--- config.mk ---
export PLATFORM = asap7
export DESIGN_NAME = jpc_ifetch_flat
export DESIGN_NICKNAME = d
export VERILOG_FILES = /design/src/rtl/jpc_ifetch_if.sv /design/src/rtl/jpc_ifetch.sv /design/src/flat_wrapper.sv
export SDC_FILE = /design/constraint.sdc
export NUM_CORES = 1
export LEC_CHECK = 0
export BUFFER_PORTS_ARGS = -buffer_cell BUFx3_ASAP7_75t_R
export CAP_MARGIN = 10
export CORE_MARGIN = 1
export CORE_UTILIZATION = 35
export CORNER = WC
export CTS_CLUSTER_DIAMETER = 20
export DETAILED_ROUTE_END_ITERATION = 10
export MAX_ROUTING_LAYER = M5
export PLACE_DENSITY = 0.68
export SYNTH_ARGS = -nofsm -noshare
export SYNTH_HDL_FRONTEND = slang
export SYNTH_SLANG_ARGS = --single-unit
export TNS_END_PERCENT = 5
--- constraint.sdc ---
# times in ps, capacitances in fF
create_clock -name clk -period 505 [get_ports clk]
set_input_delay 101 -clock clk [delete_from_list [all_inputs] [get_ports clk]]
set_output_delay 101 -clock clk [all_outputs]
set_load 3 [all_outputs]
--- src/rtl/jpc_ifetch_if.sv ---
// Fetch-side bundle: PC handshake with jpc_pc, instruction-memory bus and
// the decode-facing instruction buffer.
interface jpc_ifetch_if #(
    parameter int unsigned ADDR_W  = 32,
    parameter int unsigned INSTR_W = 32
);
    logic [ADDR_W-1:0]  pc_I;
    logic [ADDR_W-1:0]  next_pc_O;
    logic               pc_enable_O;
    logic               redirect_I;
    logic [ADDR_W-1:0]  redirect_pc_I;
    logic               imem_req_O;
    logic [ADDR_W-1:0]  imem_addr_O;
    logic               imem_gnt_I;
    logic               imem_rvalid_I;
    logic [INSTR_W-1:0] imem_rdata_I;
    logic               instr_valid_O;
    logic [INSTR_W-1:0] instr_O;
    logic [ADDR_W-1:0]  instr_pc_O;
    logic               instr_ready_I;

    // Fetch unit side
    modport master (
        input  pc_I, redirect_I, redirect_pc_I, imem_gnt_I, imem_rvalid_I,
               imem_rdata_I, instr_ready_I,
        output next_pc_O, pc_enable_O, imem_req_O, imem_addr_O,
               instr_valid_O, instr_O, instr_pc_O
    );

    // Environment side (jpc_pc, memory, decode)
    modport slave (
        output pc_I, redirect_I, redirect_pc_I, imem_gnt_I, imem_rvalid_I,
               imem_rdata_I, instr_ready_I,
        input  next_pc_O, pc_enable_O, imem_req_O, imem_addr_O,
               instr_valid_O, instr_O, instr_pc_O
    );
endinterface

--- src/rtl/jpc_ifetch.sv ---
// Instruction fetch: one outstanding memory request, 1-entry decode buffer,
// next-PC control back into jpc_pc with redirect squashing.
module jpc_ifetch #(
    parameter int unsigned ADDR_W  = 32,
    parameter int unsigned INSTR_W = 32,
    parameter int unsigned PC_INC  = 4
) (
    input logic          clk,
    input logic          rst,
    jpc_ifetch_if.master bus
);
    localparam logic [ADDR_W-1:0] INC = ADDR_W'(PC_INC);

    typedef enum logic {S_REQ, S_WAIT} state_t;

    state_t             state;
    logic               drop;
    logic [ADDR_W-1:0]  pend_pc;
    logic               instr_valid;
    logic [INSTR_W-1:0] instr;
    logic [ADDR_W-1:0]  instr_pc;

    logic               can_issue;
    logic               req;
    logic               grant;
    logic [ADDR_W-1:0]  pc_plus;

    // Request/PC control; request and enable are gated off while reset is held
    always_comb begin
        can_issue = !instr_valid || bus.instr_ready_I;
        req       = rst && (state == S_REQ) && can_issue;
        grant     = req && bus.imem_gnt_I;
        pc_plus   = bus.pc_I + INC;

        bus.imem_req_O  = req;
        bus.imem_addr_O = bus.pc_I;
        if (!rst) begin
            bus.pc_enable_O = 1'b0;
            bus.next_pc_O   = pc_plus;
        end else if (bus.redirect_I) begin
            bus.pc_enable_O = 1'b1;
            bus.next_pc_O   = bus.redirect_pc_I;
        end else begin
            bus.pc_enable_O = grant;
            bus.next_pc_O   = pc_plus;
        end
        bus.instr_valid_O = instr_valid;
        bus.instr_O       = instr;
        bus.instr_pc_O    = instr_pc;
    end

    // Fetch FSM and decode buffer; redirect clearing is applied last so it
    // overrides both a same-cycle load and the consume path
    always_ff @(posedge clk or negedge rst) begin
        if (!rst) begin
            state       <= S_REQ;
            drop        <= 1'b0;
            pend_pc     <= '0;
            instr_valid <= 1'b0;
            instr       <= '0;
            instr_pc    <= '0;
        end else begin
            if (instr_valid && bus.instr_ready_I) begin
                instr_valid <= 1'b0;
            end
            case (state)
                S_REQ: begin
                    if (grant) begin
                        pend_pc <= bus.pc_I;
                        drop    <= bus.redirect_I;
                        state   <= S_WAIT;
                    end
                end
                S_WAIT: begin
                    if (bus.imem_rvalid_I) begin
                        if (!drop && !bus.redirect_I) begin
                            instr       <= bus.imem_rdata_I;
                            instr_pc    <= pend_pc;
                            instr_valid <= 1'b1;
                        end
                        drop  <= 1'b0;
                        state <= S_REQ;
                    end else if (bus.redirect_I) begin
                        drop <= 1'b1;
                    end
                end
                default: state <= S_REQ;
            endcase
            if (bus.redirect_I) begin
                instr_valid <= 1'b0;
            end
        end
    end
endmodule

--- src/flat_wrapper.sv ---
// flat-port wrapper written by rule: the top's interface ports become plain ports
module jpc_ifetch_flat 
#(
    parameter int unsigned ADDR_W  = 32,
    parameter int unsigned INSTR_W = 32,
    parameter int unsigned PC_INC  = 4
)
  (clk, rst, bus_pc_I, bus_redirect_I, bus_redirect_pc_I, bus_imem_gnt_I, bus_imem_rvalid_I, bus_imem_rdata_I, bus_instr_ready_I, bus_next_pc_O, bus_pc_enable_O, bus_imem_req_O, bus_imem_addr_O, bus_instr_valid_O, bus_instr_O, bus_instr_pc_O);
  jpc_ifetch_if #(.ADDR_W(ADDR_W), .INSTR_W(INSTR_W)) bus_i ();
  input logic clk;
  input logic rst;
  input wire logic [$bits(bus_i.pc_I)-1:0] bus_pc_I;
  input wire logic [$bits(bus_i.redirect_I)-1:0] bus_redirect_I;
  input wire logic [$bits(bus_i.redirect_pc_I)-1:0] bus_redirect_pc_I;
  input wire logic [$bits(bus_i.imem_gnt_I)-1:0] bus_imem_gnt_I;
  input wire logic [$bits(bus_i.imem_rvalid_I)-1:0] bus_imem_rvalid_I;
  input wire logic [$bits(bus_i.imem_rdata_I)-1:0] bus_imem_rdata_I;
  input wire logic [$bits(bus_i.instr_ready_I)-1:0] bus_instr_ready_I;
  output wire logic [$bits(bus_i.next_pc_O)-1:0] bus_next_pc_O;
  output wire logic [$bits(bus_i.pc_enable_O)-1:0] bus_pc_enable_O;
  output wire logic [$bits(bus_i.imem_req_O)-1:0] bus_imem_req_O;
  output wire logic [$bits(bus_i.imem_addr_O)-1:0] bus_imem_addr_O;
  output wire logic [$bits(bus_i.instr_valid_O)-1:0] bus_instr_valid_O;
  output wire logic [$bits(bus_i.instr_O)-1:0] bus_instr_O;
  output wire logic [$bits(bus_i.instr_pc_O)-1:0] bus_instr_pc_O;
  assign bus_i.pc_I = bus_pc_I;
  assign bus_i.redirect_I = bus_redirect_I;
  assign bus_i.redirect_pc_I = bus_redirect_pc_I;
  assign bus_i.imem_gnt_I = bus_imem_gnt_I;
  assign bus_i.imem_rvalid_I = bus_imem_rvalid_I;
  assign bus_i.imem_rdata_I = bus_imem_rdata_I;
  assign bus_i.instr_ready_I = bus_instr_ready_I;
  assign bus_next_pc_O = bus_i.next_pc_O;
  assign bus_pc_enable_O = bus_i.pc_enable_O;
  assign bus_imem_req_O = bus_i.imem_req_O;
  assign bus_imem_addr_O = bus_i.imem_addr_O;
  assign bus_instr_valid_O = bus_i.instr_valid_O;
  assign bus_instr_O = bus_i.instr_O;
  assign bus_instr_pc_O = bus_i.instr_pc_O;
  jpc_ifetch #(.ADDR_W(ADDR_W), .INSTR_W(INSTR_W), .PC_INC(PC_INC)) u_core (.clk(clk), .rst(rst), .bus(bus_i));
endmodule
# ---- Word level (Yosys, flattened, before mapping)
# Index checks and enable logic that the tools add are counted.
dict set report word_totals {
  regBits 99
  wordCells 38
  out_inout_bits 131
}
dict set report op_classes {
  eq_ne 2
  reduce_logical 12
  muxes 16
  n_addsub 1
  bitwise_logic 1
}
# cell count
set op_table {}
lappend op_table {{$mux W32} 2}
lappend op_table {{$add A32 B3 Y32 const B} 1}
lappend op_table {{$mux W1} 12}
lappend op_table {{$logic_and A1 B1 Y1} 5}
lappend op_table {{$pmux W1 S2} 2}
lappend op_table {{$reduce_and A2 Y1} 2}
lappend op_table {{$logic_not A1 Y1} 3}
lappend op_table {{$ne A3 B3 Y1 const B} 1}
lappend op_table {{$reduce_and A3 Y1} 1}
lappend op_table {{$ne A2 B1 Y1 const B} 1}
lappend op_table {{$logic_or A1 B1 Y1} 1}
lappend op_table {{$not A1 Y1} 1}

# ---- Longest topological paths before layout
# Gate-level depths: netlist (run 1).
dict set report logic_depth {
  word_depth 6
  depth_mapped 8
}

# ---- Least setup slack after synthesis (run 1)
# No wires, ideal clock.
dict set report synth_timing {
  kind {in2out}
  start {input port bus_pc_I[2]}
  end {output port bus_next_pc_O[26]}
  setup_slack_ps 32.3
  t_required_ps 404.0
  cell_stages 6
  arrival_ps 371.7
  cell_sequence {BUFx6f -> AND5x2 -> BUFx6f -> AND4x2 -> AND3x1 -> OA31x2}
}
dict set report synth_via {
  elab_chain_len 3
}
# item line
set synth_lines {}
lappend synth_lines {{start, declared} flat_wrapper.sv:12} ;# input wire logic [$bits(bus_i.pc_I)-1:0] bus_pc_I;
lappend synth_lines {{$add A32 B3 Y32 *} jpc_ifetch.sv:33} ;# pc_plus = bus.pc_I + INC;
lappend synth_lines {{$mux W32} jpc_ifetch.sv:40} ;# end else if (bus.redirect_I) begin
lappend synth_lines {{$mux W32 *} jpc_ifetch.sv:37} ;# if (!rst) begin
lappend synth_lines {{end, declared} flat_wrapper.sv:19} ;# output wire logic [$bits(bus_i.next_pc_O)-1:0] bus_next_pc_O;
# Mark *: on every way between the ends. The rest lies on a longest branch, timed or not.

# ---- Final worst setup path (run 1)
dict set report layout_timing {
  start {input port bus_pc_I[6]}
  end {output port bus_next_pc_O[27]}
}
# The elaborated chain is that of the path after synthesis.

==> run metrics, run 1 <==
status=completed; chip height=17.33 um; RSZ-0062 raised after global routing=true; Cells after Synth=606; Mapped Area=82.26 um^2; total instance count after detailed placement=1020; Post-Route Skew=6.620 ps; endpoint of the worst setup timing path=bus_next_pc_O[27]; effective utilization at floorplan=0.3560; multi-input gate area in the final layout=36.28 um^2; sequential cell area fraction in the yosys report=0.4562; fraction of registers with async set or reset after synthesis=1.000; clk sinks=99; total setup violations reported at the end of the flow=0; maximum frequency from static timing analysis=1991 MHz; post-DP HPWL=1.636 mm; required arrival time at the worst endpoint=404 ps; flip-flop and latch count after synthesis=99; number of max-cap violations=0; Non-Filler Instances=1039; logic gate share of total power=0.464; number of buffers created by CTS=9; classification of the worst setup path=in2out; cell-internal power=489.2 uW; filler instances=1261; number of nets in the layout=1024; switching share of power=0.3540; Total Die Area=300.3 um^2; number of distinct standard cells referenced by the synthesized netlist=32; worst endpoint data arrival time=401 ps; horizontal die dimension=17.33 um; antenna diode count=0; final max-slew violation count=0; total routing usage reported by global routing=0.1100; class of the worst hold path=in2async; mean cell area of the mapped netlist=0.1357 um^2; global placer's final weighted congestion=0.6067; IO Count=233; M4 routed WL=240 um; via count of the first global-routing pass=6032; synth-to-layout area growth=34.28%; CTS clock-pin slew for the worst setup and hold paths=45 ps; worst flop-to-flop path startpoint=u_core.state$_DFF_PN0_; CP Capture Type=output pin; number of levels in the clock H-tree=3; leakage power=1140 nW; Seq pwr share=0.393; Worst setup startpoint=bus_pc_I[6]; leading cell type in the layout, fill and taps excluded=BUFx3_ASAP7_75t_R; drt first pass iters=3; worst skew pair latency=97 ps; min cycle time layout=502.3 ps; commonest cells after routing, fill and taps aside=BUFx3_ASAP7_75t_R (236), DFFASRHQNx1_ASAP7_75t_R (99), TIEHIx1_ASAP7_75t_R (99); detailed-route via count=6495; pin count of the biggest net entering global routing=61; worst rel slew slack=0.2784; crit-path max FO=6; Synth Warn #=1; buffer type at the clock tree root=BUFx4_ASAP7_75t_R; slew at the pin closest to its max-slew limit=230.9 ps; Routed Wire Length=2.120 mm; Fin. Hold Viols=0; post-detailed-route via-to-cell ratio=6.251; number of rows in the core area=56; initial detailed-routing violation count=134; routed length per instance=2.040 um; global-route wire length before repair=3.233 mm; clock tree from TritonCTS=built; wire length on M3=916 um; total area of sequential cells=37.53 um^2; peak supply drop=2.743 mV; CTS max path bufs=2; M2 wire length=868 um; uppermost routed layer=M5; count of port buffers added during placement=232; count of cells along the worst register-to-register path=5; power spent charging and discharging nets=268.7 uW; total grt overflow=0; most frequently used flop master after synthesis=DFFASRHQNx1_ASAP7_75t_R; period utilisation layout=0.9947; Pwr per Cell Area=6872 nW/um^2; startpoint type of the worst setup path=input pin; number of remaining DRC errors=0; core region area=231.1 um^2; worst reg-to-reg setup slack=105 ps; post-route antenna net violation count=0; final-layout worst hold slack=15.64 ps; share of layout cells above drive strength 1=0.4401; clock share of power=0.143; end of the worst register-to-register path=u_core.pend_pc[22]$_DFFE_PN0P_
==> layer usage <==
layer,global-route usage,vias up
M7,-,-
M6,-,0
M5,0.02550,0
M4,0.03970,106
M3,0.1530,415
M2,0.2003,3493
M1,-,2481
==> worst min path at each step <==
stage	startpoint	to	slack (ps)	depth (start not counted)
after global placement	u_core.bus.instr_O[30]$_DFFE_PN0P_	u_core.bus.instr_O[30]$_DFFE_PN0P_	102	2
after CTS	rst	u_core.bus.instr_pc_O[26]$_DFFE_PN0P_	13	2
after detailed placement	u_core.bus.instr_O[6]$_DFFE_PN0P_	u_core.bus.instr_O[6]$_DFFE_PN0P_	102	2
after global routing	rst	u_core.bus.instr_pc_O[26]$_DFFE_PN0P_	8	2
final	rst	u_core.bus.instr_pc_O[26]$_DFFE_PN0P_	16	2
after floorplan	rst	u_core.bus.instr_O[0]$_DFFE_PN0P_	73	0
==> critical path, stage by stage <==
cell	delay, ps
BUFx3_ASAP7_75t_R	25
AND5x2_ASAP7_75t_R	74
AND5x2_ASAP7_75t_R	82
AND3x1_ASAP7_75t_R	47
OA31x2_ASAP7_75t_R	39
BUFx3_ASAP7_75t_R	30
==> kinds of logic (layout without fill, tap and decap cells) <==
family / count (synthesis) / in the layout / synth area share
AO/OA/AOI/OAI: 144 / 144 / 0.1785
other: 1 / 99 / 0.0005317
flip-flops: 99 / 99 / 0.4562
AND/OR/NAND/NOR: 201 / 202 / 0.2276
buffers and inverters: 144 / 366 / 0.1037
XOR/XNOR: 17 / 17 / 0.03350
==> cell type report <==
| class | count | share of cell area |
|---|---|---|
| Inverter | 79 | 0.03128 |
| Tap cell | 112 | 0.02957 |
| Multi-Input combinational cell | 363 | 0.3284 |
| Timing Repair Buffer | 271 | 0.2132 |
| Sequential cell | 99 | 0.3398 |
| Clock buffer | 11 | 0.01201 |
| Clock inverter | 5 | 0.006600 |
| Tie cell | 99 | 0.03920 |
==> sequential cells by signal, indices dropped and copies added (netlist names) <==
name and cells:
u_core.bus.instr_O 32, u_core.drop 1, u_core.bus.instr_valid_O 1, u_core.bus.instr_pc_O 32, u_core.pend_pc 32, u_core.state 1
==> cell usage after synthesis, types with 2 or more instances <==
library cell	instances	area, um^2
AND2x2_ASAP7_75t_R	43	3.762
AND5x1_ASAP7_75t_R	8	0.9331
BUFx3_ASAP7_75t_R	10	0.8748
AND4x2_ASAP7_75t_R	4	0.4666
AO21x1_ASAP7_75t_R	85	7.436
OA21x2_ASAP7_75t_R	37	3.776
XOR2x2_ASAP7_75t_R	11	1.764
AND3x1_ASAP7_75t_R	42	3.674
OR3x1_ASAP7_75t_R	2	0.1750
BUFx6f_ASAP7_75t_R	2	0.2916
DFFASRHQNx1_ASAP7_75t_R	99	37.53
BUFx2_ASAP7_75t_R	52	3.791
AND5x2_ASAP7_75t_R	2	0.5832
XOR2x1_ASAP7_75t_R	2	0.3499
AOI21x1_ASAP7_75t_R	10	1.166
NOR2x1_ASAP7_75t_R	32	2.799
AND4x1_ASAP7_75t_R	14	1.429
XNOR2x2_ASAP7_75t_R	4	0.6415
OA31x2_ASAP7_75t_R	8	1.750
INVx1_ASAP7_75t_R	79	3.455
NAND2x1_ASAP7_75t_R	41	3.587
OR2x2_ASAP7_75t_R	9	0.7873
==> power groups by stage <==
stage | combinational, mW | sequential [mW] | clock (mW)
after detailed placement | 0.354 | 0.305 | 0
after CTS | 0.356 | 0.299 | 0.111
after global placement | 0.353 | 0.304 | 0
final | 0.352 | 0.299 | 0.109
after global routing | 0.369 | 0.302 | 0.116
after floorplan | 0.215 | 0.302 | 0
==> stage by stage <==
stage | setup WS [ps] | cell area, um^2 | TNS, ps | total power, mW | util
floorplan | 32.31 | 86.55 | 0 | 0.5167 | -
global placement | -9.229 | 108.1 | -27.17 | 0.6569 | 0.4679
detailed placement | -11.84 | 108.1 | -35.06 | 0.6587 | 0.4679
CTS | 1.669 | 110.4 | 0 | 0.7663 | 0.4779
global route | -3.537 | 110.5 | -10.29 | 0.7876 | 0.4780
finish | 2.699 | 110.5 | 0 | 0.7591 | 0.4780
==> what timing repair did <==
| item | in CTS | in global routing |
|---|---|---|
| setup endpoints to repair | 6 | 5 |
| endpoints found under the hold margin | 1 | 0 |
| setup buffers | 1 | 0 |
| gates cloned | 1 | 0 |
| pin swaps | 2 | 2 |
| resized for setup | 0 | 2 |
| hold buffers | 1 | 0 |
Note: power is estimated with default switching activity, not from simulation.
==> run 2, diff against run 1 <==
==> constraint.sdc (replaced) <==
# times in ps, capacitances in fF
create_clock -name clk -period 505 [get_ports clk]
set_input_delay 50.5 -clock clk [delete_from_list [all_inputs] [get_ports clk]]
set_output_delay 50.5 -clock clk [all_outputs]
set_load 3 [all_outputs]
==> run 2 against run 1 <==
Compared with the run above: worst hold slack worse by 6.2 ps; final area rose by 2.3%; clock power down 13%; sequential share of layout area is 0.77 points lower; non-clock buffer count grew 45; global-route usage rose by 0.26 points; core utilization grew 1.1 points; sequential power barely moved; register-to-register slack lost 3 ps; first-iteration DRC count up 65%; count of clock-buffer cells in the layout did not move; combinational power increased by 1%; critical path type unchanged; critical endpoint is now bus_next_pc_O[21].
==> run metrics, run 2 (synthesis gave the netlist of run 1 again) <==
status=completed; number of max-cap violations=0; CTS clock-pin slew for the worst setup and hold paths=44 ps; total routing usage reported by global routing=0.1126; buffer type at the clock tree root=BUFx4_ASAP7_75t_R; initial detailed-routing violation count=221; crit-path max FO=13; worst endpoint data arrival time=406 ps; Pwr per Cell Area=6651 nW/um^2; post-route standard cell area excluding fillers=113.0 um^2; number of remaining DRC errors=0; count of port buffers added during placement=232; core region area=231.1 um^2; CP Capture Type=output pin; Total Die Area=300.3 um^2; Largest stage delay, worst path=88 ps; leakage power=1167 nW; global-route wire length before repair=3.312 mm; post-route antenna net violation count=0; maximum frequency from static timing analysis=2188 MHz; number of hold buffers added after CTS=70; synth-to-layout area growth=37.38%; number of levels in the clock H-tree=3; worst rel slew slack=0.4107; min cycle time layout=457.0 ps; pin count of the biggest net entering global routing=63; Post-Route Skew=8.059 ps; routed length per instance=1.983 um; number of nets in the layout=1068; via count of the first global-routing pass=6336; post-DP HPWL=1.579 mm; antenna diode count=0; share of layout cells above drive strength 1=0.4654; final-layout setup total negative slack=0 ps; final max-slew violation count=0; classification of the worst setup path=in2out; filler instances=1252; CTS max path bufs=2; crit-path leading delay family=simple AND/OR/NAND/NOR gates; drt first pass iters=3; number of rows in the core area=56; period utilisation layout=0.9049; peak supply drop=3.110 mV; worst skew pair latency=97 ps; class of the worst hold path=in2reg; Fin. Hold Viols=0; global placer's final weighted congestion=0.5971; ordered list of cells on the worst path=BUFx2, BUFx3, AND5x2, AND4x2, AND3x1, OA31x2, BUFx3; crit path max-delay cell type=AND5x2_ASAP7_75t_R; leading cell type in the layout, fill and taps excluded=BUFx3_ASAP7_75t_R; required arrival time at the worst endpoint=455 ps; clk sinks=99; chip height=17.33 um; slew at the pin closest to its max-slew limit=188.6 ps; total setup violations reported at the end of the flow=0; Routed Wire Length=2.144 mm; clock tree from TritonCTS=built; Worst Path Buf+Inv=3; effective utilization at floorplan=0.3560; total grt overflow=0; number of buffers created by CTS=9; most frequent cell on the critical path=BUFx3_ASAP7_75t_R; startpoint type of the worst setup path=input pin; RSZ-0062 raised after global routing=false; placed cell areas=106.3 um^2; post-detailed-route via-to-cell ratio=6.185; post-CTS resize count=0; worst reg-to-reg setup slack=102 ps; detailed-route via count=6686; commonest cells after routing, fill and taps aside=BUFx3_ASAP7_75t_R (236), DFFASRHQNx1_ASAP7_75t_R (99), TIEHIx1_ASAP7_75t_R (99); horizontal die dimension=17.33 um; IO Count=233; Setup Fix Bufs, Post-CTS=0
## run 2: cell types whose count changed in the layout (fill, tap and decap cells not counted), sizes merged
cell     previous run  this run
BUF               282       327
CKINVDC             1         0
AND5               11        10
INV                83        82
## run 2: worst register-to-register path: stages, from the launching register on
cell,delay [ps]
DFFASRHQNx1_ASAP7_75t_R,112
OA211x2_ASAP7_75t_R,84
AND2x4_ASAP7_75t_R,68
BUFx3_ASAP7_75t_R,70
NOR2x1_ASAP7_75t_R,18
AO21x1_ASAP7_75t_R,25
## run 2: worst paths after layout
path / startpoint / endpoint / cells after the start
hold / removal: bus_pc_I[6] / u_core.pend_pc[6]$_DFFE_PN0P_ / 3
setup / recovery: bus_pc_I[2] / bus_next_pc_O[21] / 7
setup reg to reg: u_core.state$_DFF_PN0_ / u_core.pend_pc[11]$_DFFE_PN0P_ / 5
max in group asynchronous: rst / u_core.pend_pc[3]$_DFFE_PN0P_ / 4
min in group asynchronous: rst / u_core.bus.instr_pc_O[26]$_DFFE_PN0P_ / 3
hold reg to reg: u_core.pend_pc[22]$_DFFE_PN0P_ / u_core.bus.instr_pc_O[22]$_DFFE_PN0P_ / 2
## run 2: final cells by class
type / count / area, um^2 / share of cell area
inverters: 79 / 3.455 / 0.03058
clock inverters: 3 / 0.2916 / 0.002580
tie cells: 99 / 4.330 / 0.03832
flip-flops and latches: 99 / 37.53 / 0.3321
well taps: 112 / 3.266 / 0.02890
multi-input cells: 362 / 36.16 / 0.3200
repair buffers: 316 / 26.78 / 0.2370
clock buffers: 11 / 1.196 / 0.01058
## run 2: report_power, final
part / leakage (nW) / switching, mW / internal (mW)
Sequential: 234 / 0.0271 / 0.272
Combinational: 908 / 0.179 / 0.177
Clock: 25.0 / 0.0592 / 0.0360
## run 2: metrics by stage
step / utilization / hold WS [ps] / setup WS, ps / power (mW) / cells
2_1_floorplan: - / 22.25 / 131.3 / 0.5167 / 704
3_3_place_gp: 0.4599 / 71.22 / 77.66 / 0.6547 / 995
3_5_place_dp: 0.4599 / 69.18 / 74.59 / 0.6566 / 995
5_1_grt: 0.4891 / 1.979 / 38.57 / 0.7804 / 1081
6_report: 0.4891 / 9.426 / 48.01 / 0.7516 / 1081
4_1_cts: 0.4885 / 0.5598 / 50.57 / 0.7587 / 1079
## run 2: per-layer routing
metal / track usage / part of all wire / up-vias / wire length, um
M1: - / - / 2562 / -
M2: 0.2083 / 0.41 / 3595 / 884
M3: 0.1578 / 0.44 / 424 / 942
M4: 0.03607 / 0.10 / 105 / 222
M5: 0.02577 / 0.044 / 0 / 94
M6: - / 0 / 0 / 0
M7: - / 0 / - / 0
==> run 3, diff against run 2 <==
--- a/config.mk
+++ b/config.mk
@@ -12,7 +12,6 @@
 export CORNER = WC
 export CTS_CLUSTER_DIAMETER = 20
 export DETAILED_ROUTE_END_ITERATION = 10
-export MAX_ROUTING_LAYER = M5
 export PLACE_DENSITY = 0.68
 export SYNTH_ARGS = -nofsm -noshare
 export SYNTH_HDL_FRONTEND = slang
==> run 3 against run 2 <==
Compared with the run above: non-clock buffer count grew 1; setup slack lost 21 ps; global-route usage shrank 2.5 points; total power grew 1.2%; via count grew 1.4%; clock skew shrank 0.23 ps; worst hold slack lost 0.73 ps; first-iteration DRC count shrank 42%; register-to-register slack is essentially flat; flip-flop and latch count is the same; largest cell class unchanged.
==> run metrics, run 3 (synthesis gave the netlist of run 1 again) <==
number of nets in the layout=1069; final core area utilization=0.4914; commonest cells after routing, fill and taps aside=BUFx3_ASAP7_75t_R (236), DFFASRHQNx1_ASAP7_75t_R (99), TIEHIx1_ASAP7_75t_R (99); global placer's final weighted congestion=0.5428; clk sinks=99; classification of the worst setup path=in2out; routed length per instance=2.002 um; post-detailed-route via-to-cell ratio=6.256; status=completed; IO Count=233; final-layout worst hold slack=8.700 ps; wire length on M3=968 um; final-layout setup total negative slack=0 ps; global-route wire length before repair=3.356 mm; final critical-path setup slack=26.55 ps; period utilisation layout=0.9474; drt first pass iters=3; worst skew pair latency=99 ps; worst setup timing slack at the placement stage=74.02 ps; post-route antenna net violation count=0; Min-Delay Endpoint=u_core.pend_pc[10]$_DFFE_PN0P_; Routed Wire Length=2.170 mm; M4 routed WL=278 um; crit-path max FO=13; worst reg-to-reg setup slack=104 ps; final max-slew violation count=0; total grt overflow=0; maximum frequency from static timing analysis=2090 MHz; RSZ-0062 raised after global routing=false; number of buffers created by CTS=9; launch point of the worst hold path=bus_pc_I[10]; number of rows in the core area=56; count of cells along the worst register-to-register path=5; leakage power=1173 nW; post-DP HPWL=1.596 mm; core region area=231.1 um^2; peak supply drop=2.787 mV; total setup violations reported at the end of the flow=0; CP Capture Type=output pin; crit path max-delay cell type=AND5x2_ASAP7_75t_R; initial detailed-routing violation count=128; number of remaining DRC errors=0; post-CTS resize count=0; buffer type at the clock tree root=BUFx4_ASAP7_75t_R; total routing usage reported by global routing=0.08712; end of the worst register-to-register path=u_core.pend_pc[13]$_DFFE_PN0P_; worst rel slew slack=0.4067; worst flop-to-flop path startpoint=u_core.state$_DFF_PN0_; clock tree from TritonCTS=built; share of layout cells above drive strength 1=0.4671; leading cell type in the layout, fill and taps excluded=BUFx3_ASAP7_75t_R; via count of the first global-routing pass=6379; Total Die Area=300.3 um^2; number of max-cap violations=0; detailed-route via count=6781; Non-Filler Instances=1084; pin count of the biggest net entering global routing=63; M2 wire length=837 um; synth-to-layout area growth=38.04%; antenna diode count=0; class of the worst hold path=in2reg; Pwr per Cell Area=6697 nW/um^2; number of levels in the clock H-tree=3; chip height=17.33 um; ordered list of cells on the worst path=BUFx2, BUFx2, BUFx3, AND5x2, AND4x2, AND3x1, OA31x2, BUFx3; startpoint type of the worst setup path=input pin; required arrival time at the worst endpoint=455 ps; effective utilization at floorplan=0.3560; count of port buffers added during placement=232; number of instances on the worst hold path=3; CTS max path bufs=2; min cycle time layout=478.5 ps; total instance count after detailed placement=995; slew at the pin closest to its max-slew limit=189.8 ps; worst endpoint data arrival time=428 ps; horizontal die dimension=17.33 um; Post-Route Skew=7.830 ps; Largest stage delay, worst path=92 ps; Fin. Hold Viols=0; CTS clock-pin slew for the worst setup and hold paths=46 ps
==> run 3: changes by cell type in the layout (fill, tap and decap cells not counted) <==
cell                      change
BUFx8_ASAP7_75t_R             +1
INVx5_ASAP7_75t_R             +1
INVx4_ASAP7_75t_R             -1
BUFx2_ASAP7_75t_R             +1
INVx3_ASAP7_75t_R             +1
INVx6_ASAP7_75t_R             -1
CKINVDCx5p33_ASAP7_75t_R      +1
==> run 3: worst max-delay path by stage <==
stage	start	end	slack (ps)	depth (start not counted)
after floorplan	u_core.state$_DFF_PN0_	u_core.pend_pc[13]$_DFFE_PN0P_	131	6
after global placement	bus_pc_I[5]	bus_next_pc_O[21]	78	6
after detailed placement	bus_pc_I[5]	bus_next_pc_O[21]	74	6
after CTS	bus_pc_I[5]	bus_next_pc_O[21]	50	7
after global routing	bus_pc_I[6]	bus_next_pc_O[25]	15	8
final	bus_pc_I[6]	bus_next_pc_O[21]	27	8
==> run 3: metrics by stage <==
stage	total power, mW	area [um^2]
after global placement	0.6547	106.3
after floorplan	0.5167	86.55
after detailed placement	0.6570	106.3
after global routing	0.7900	113.5
final	0.7605	113.5
after CTS	0.7679	113.5
==> run 3: cell type report <==
type | instances | area, um^2
fill | 1225 | 117.5
sequential | 99 | 37.53
multi-input combinational | 362 | 36.16
timing repair buffer | 317 | 26.86
tie | 99 | 4.330
inverter | 79 | 3.455
tap | 112 | 3.266
clock buffer | 12 | 1.371
clock inverter | 4 | 0.5832
==> run 3: layer usage <==
| layer | global-route usage | share of wire | vias up |
|---|---|---|---|
| M1 | - | - | 2567 |
| M2 | 0.1997 | 0.39 | 3621 |
| M3 | 0.1639 | 0.45 | 476 |
| M4 | 0.04281 | 0.13 | 117 |
| M5 | 0.02403 | 0.039 | 0 |
| M6 | 0 | 0 | 0 |
| M7 | 0 | 0 | - |
==> run 3: critical path, delay by kind of cell <==
| family | cells | cell delay (ps) |
|---|---|---|
| buffers and inverters | 4 | 106 |
| and+or+nand+nor | 3 | 227 |
| AOI/OAI and AO/OA | 1 | 40 |
==> run 3: where the power goes <==
group / internal (mW) / switching (mW)
Sequential: 0.272 / 0.0269
Combinational: 0.177 / 0.179
Clock: 0.0421 / 0.0618
==> run 3: timing repair <==
| action | 4_1_cts | 5_1_grt |
|---|---|---|
| hold buffers | 72 | 1 |
| endpoints found under the hold margin | 79 | 1 |
| setup buffers | 0 | 0 |
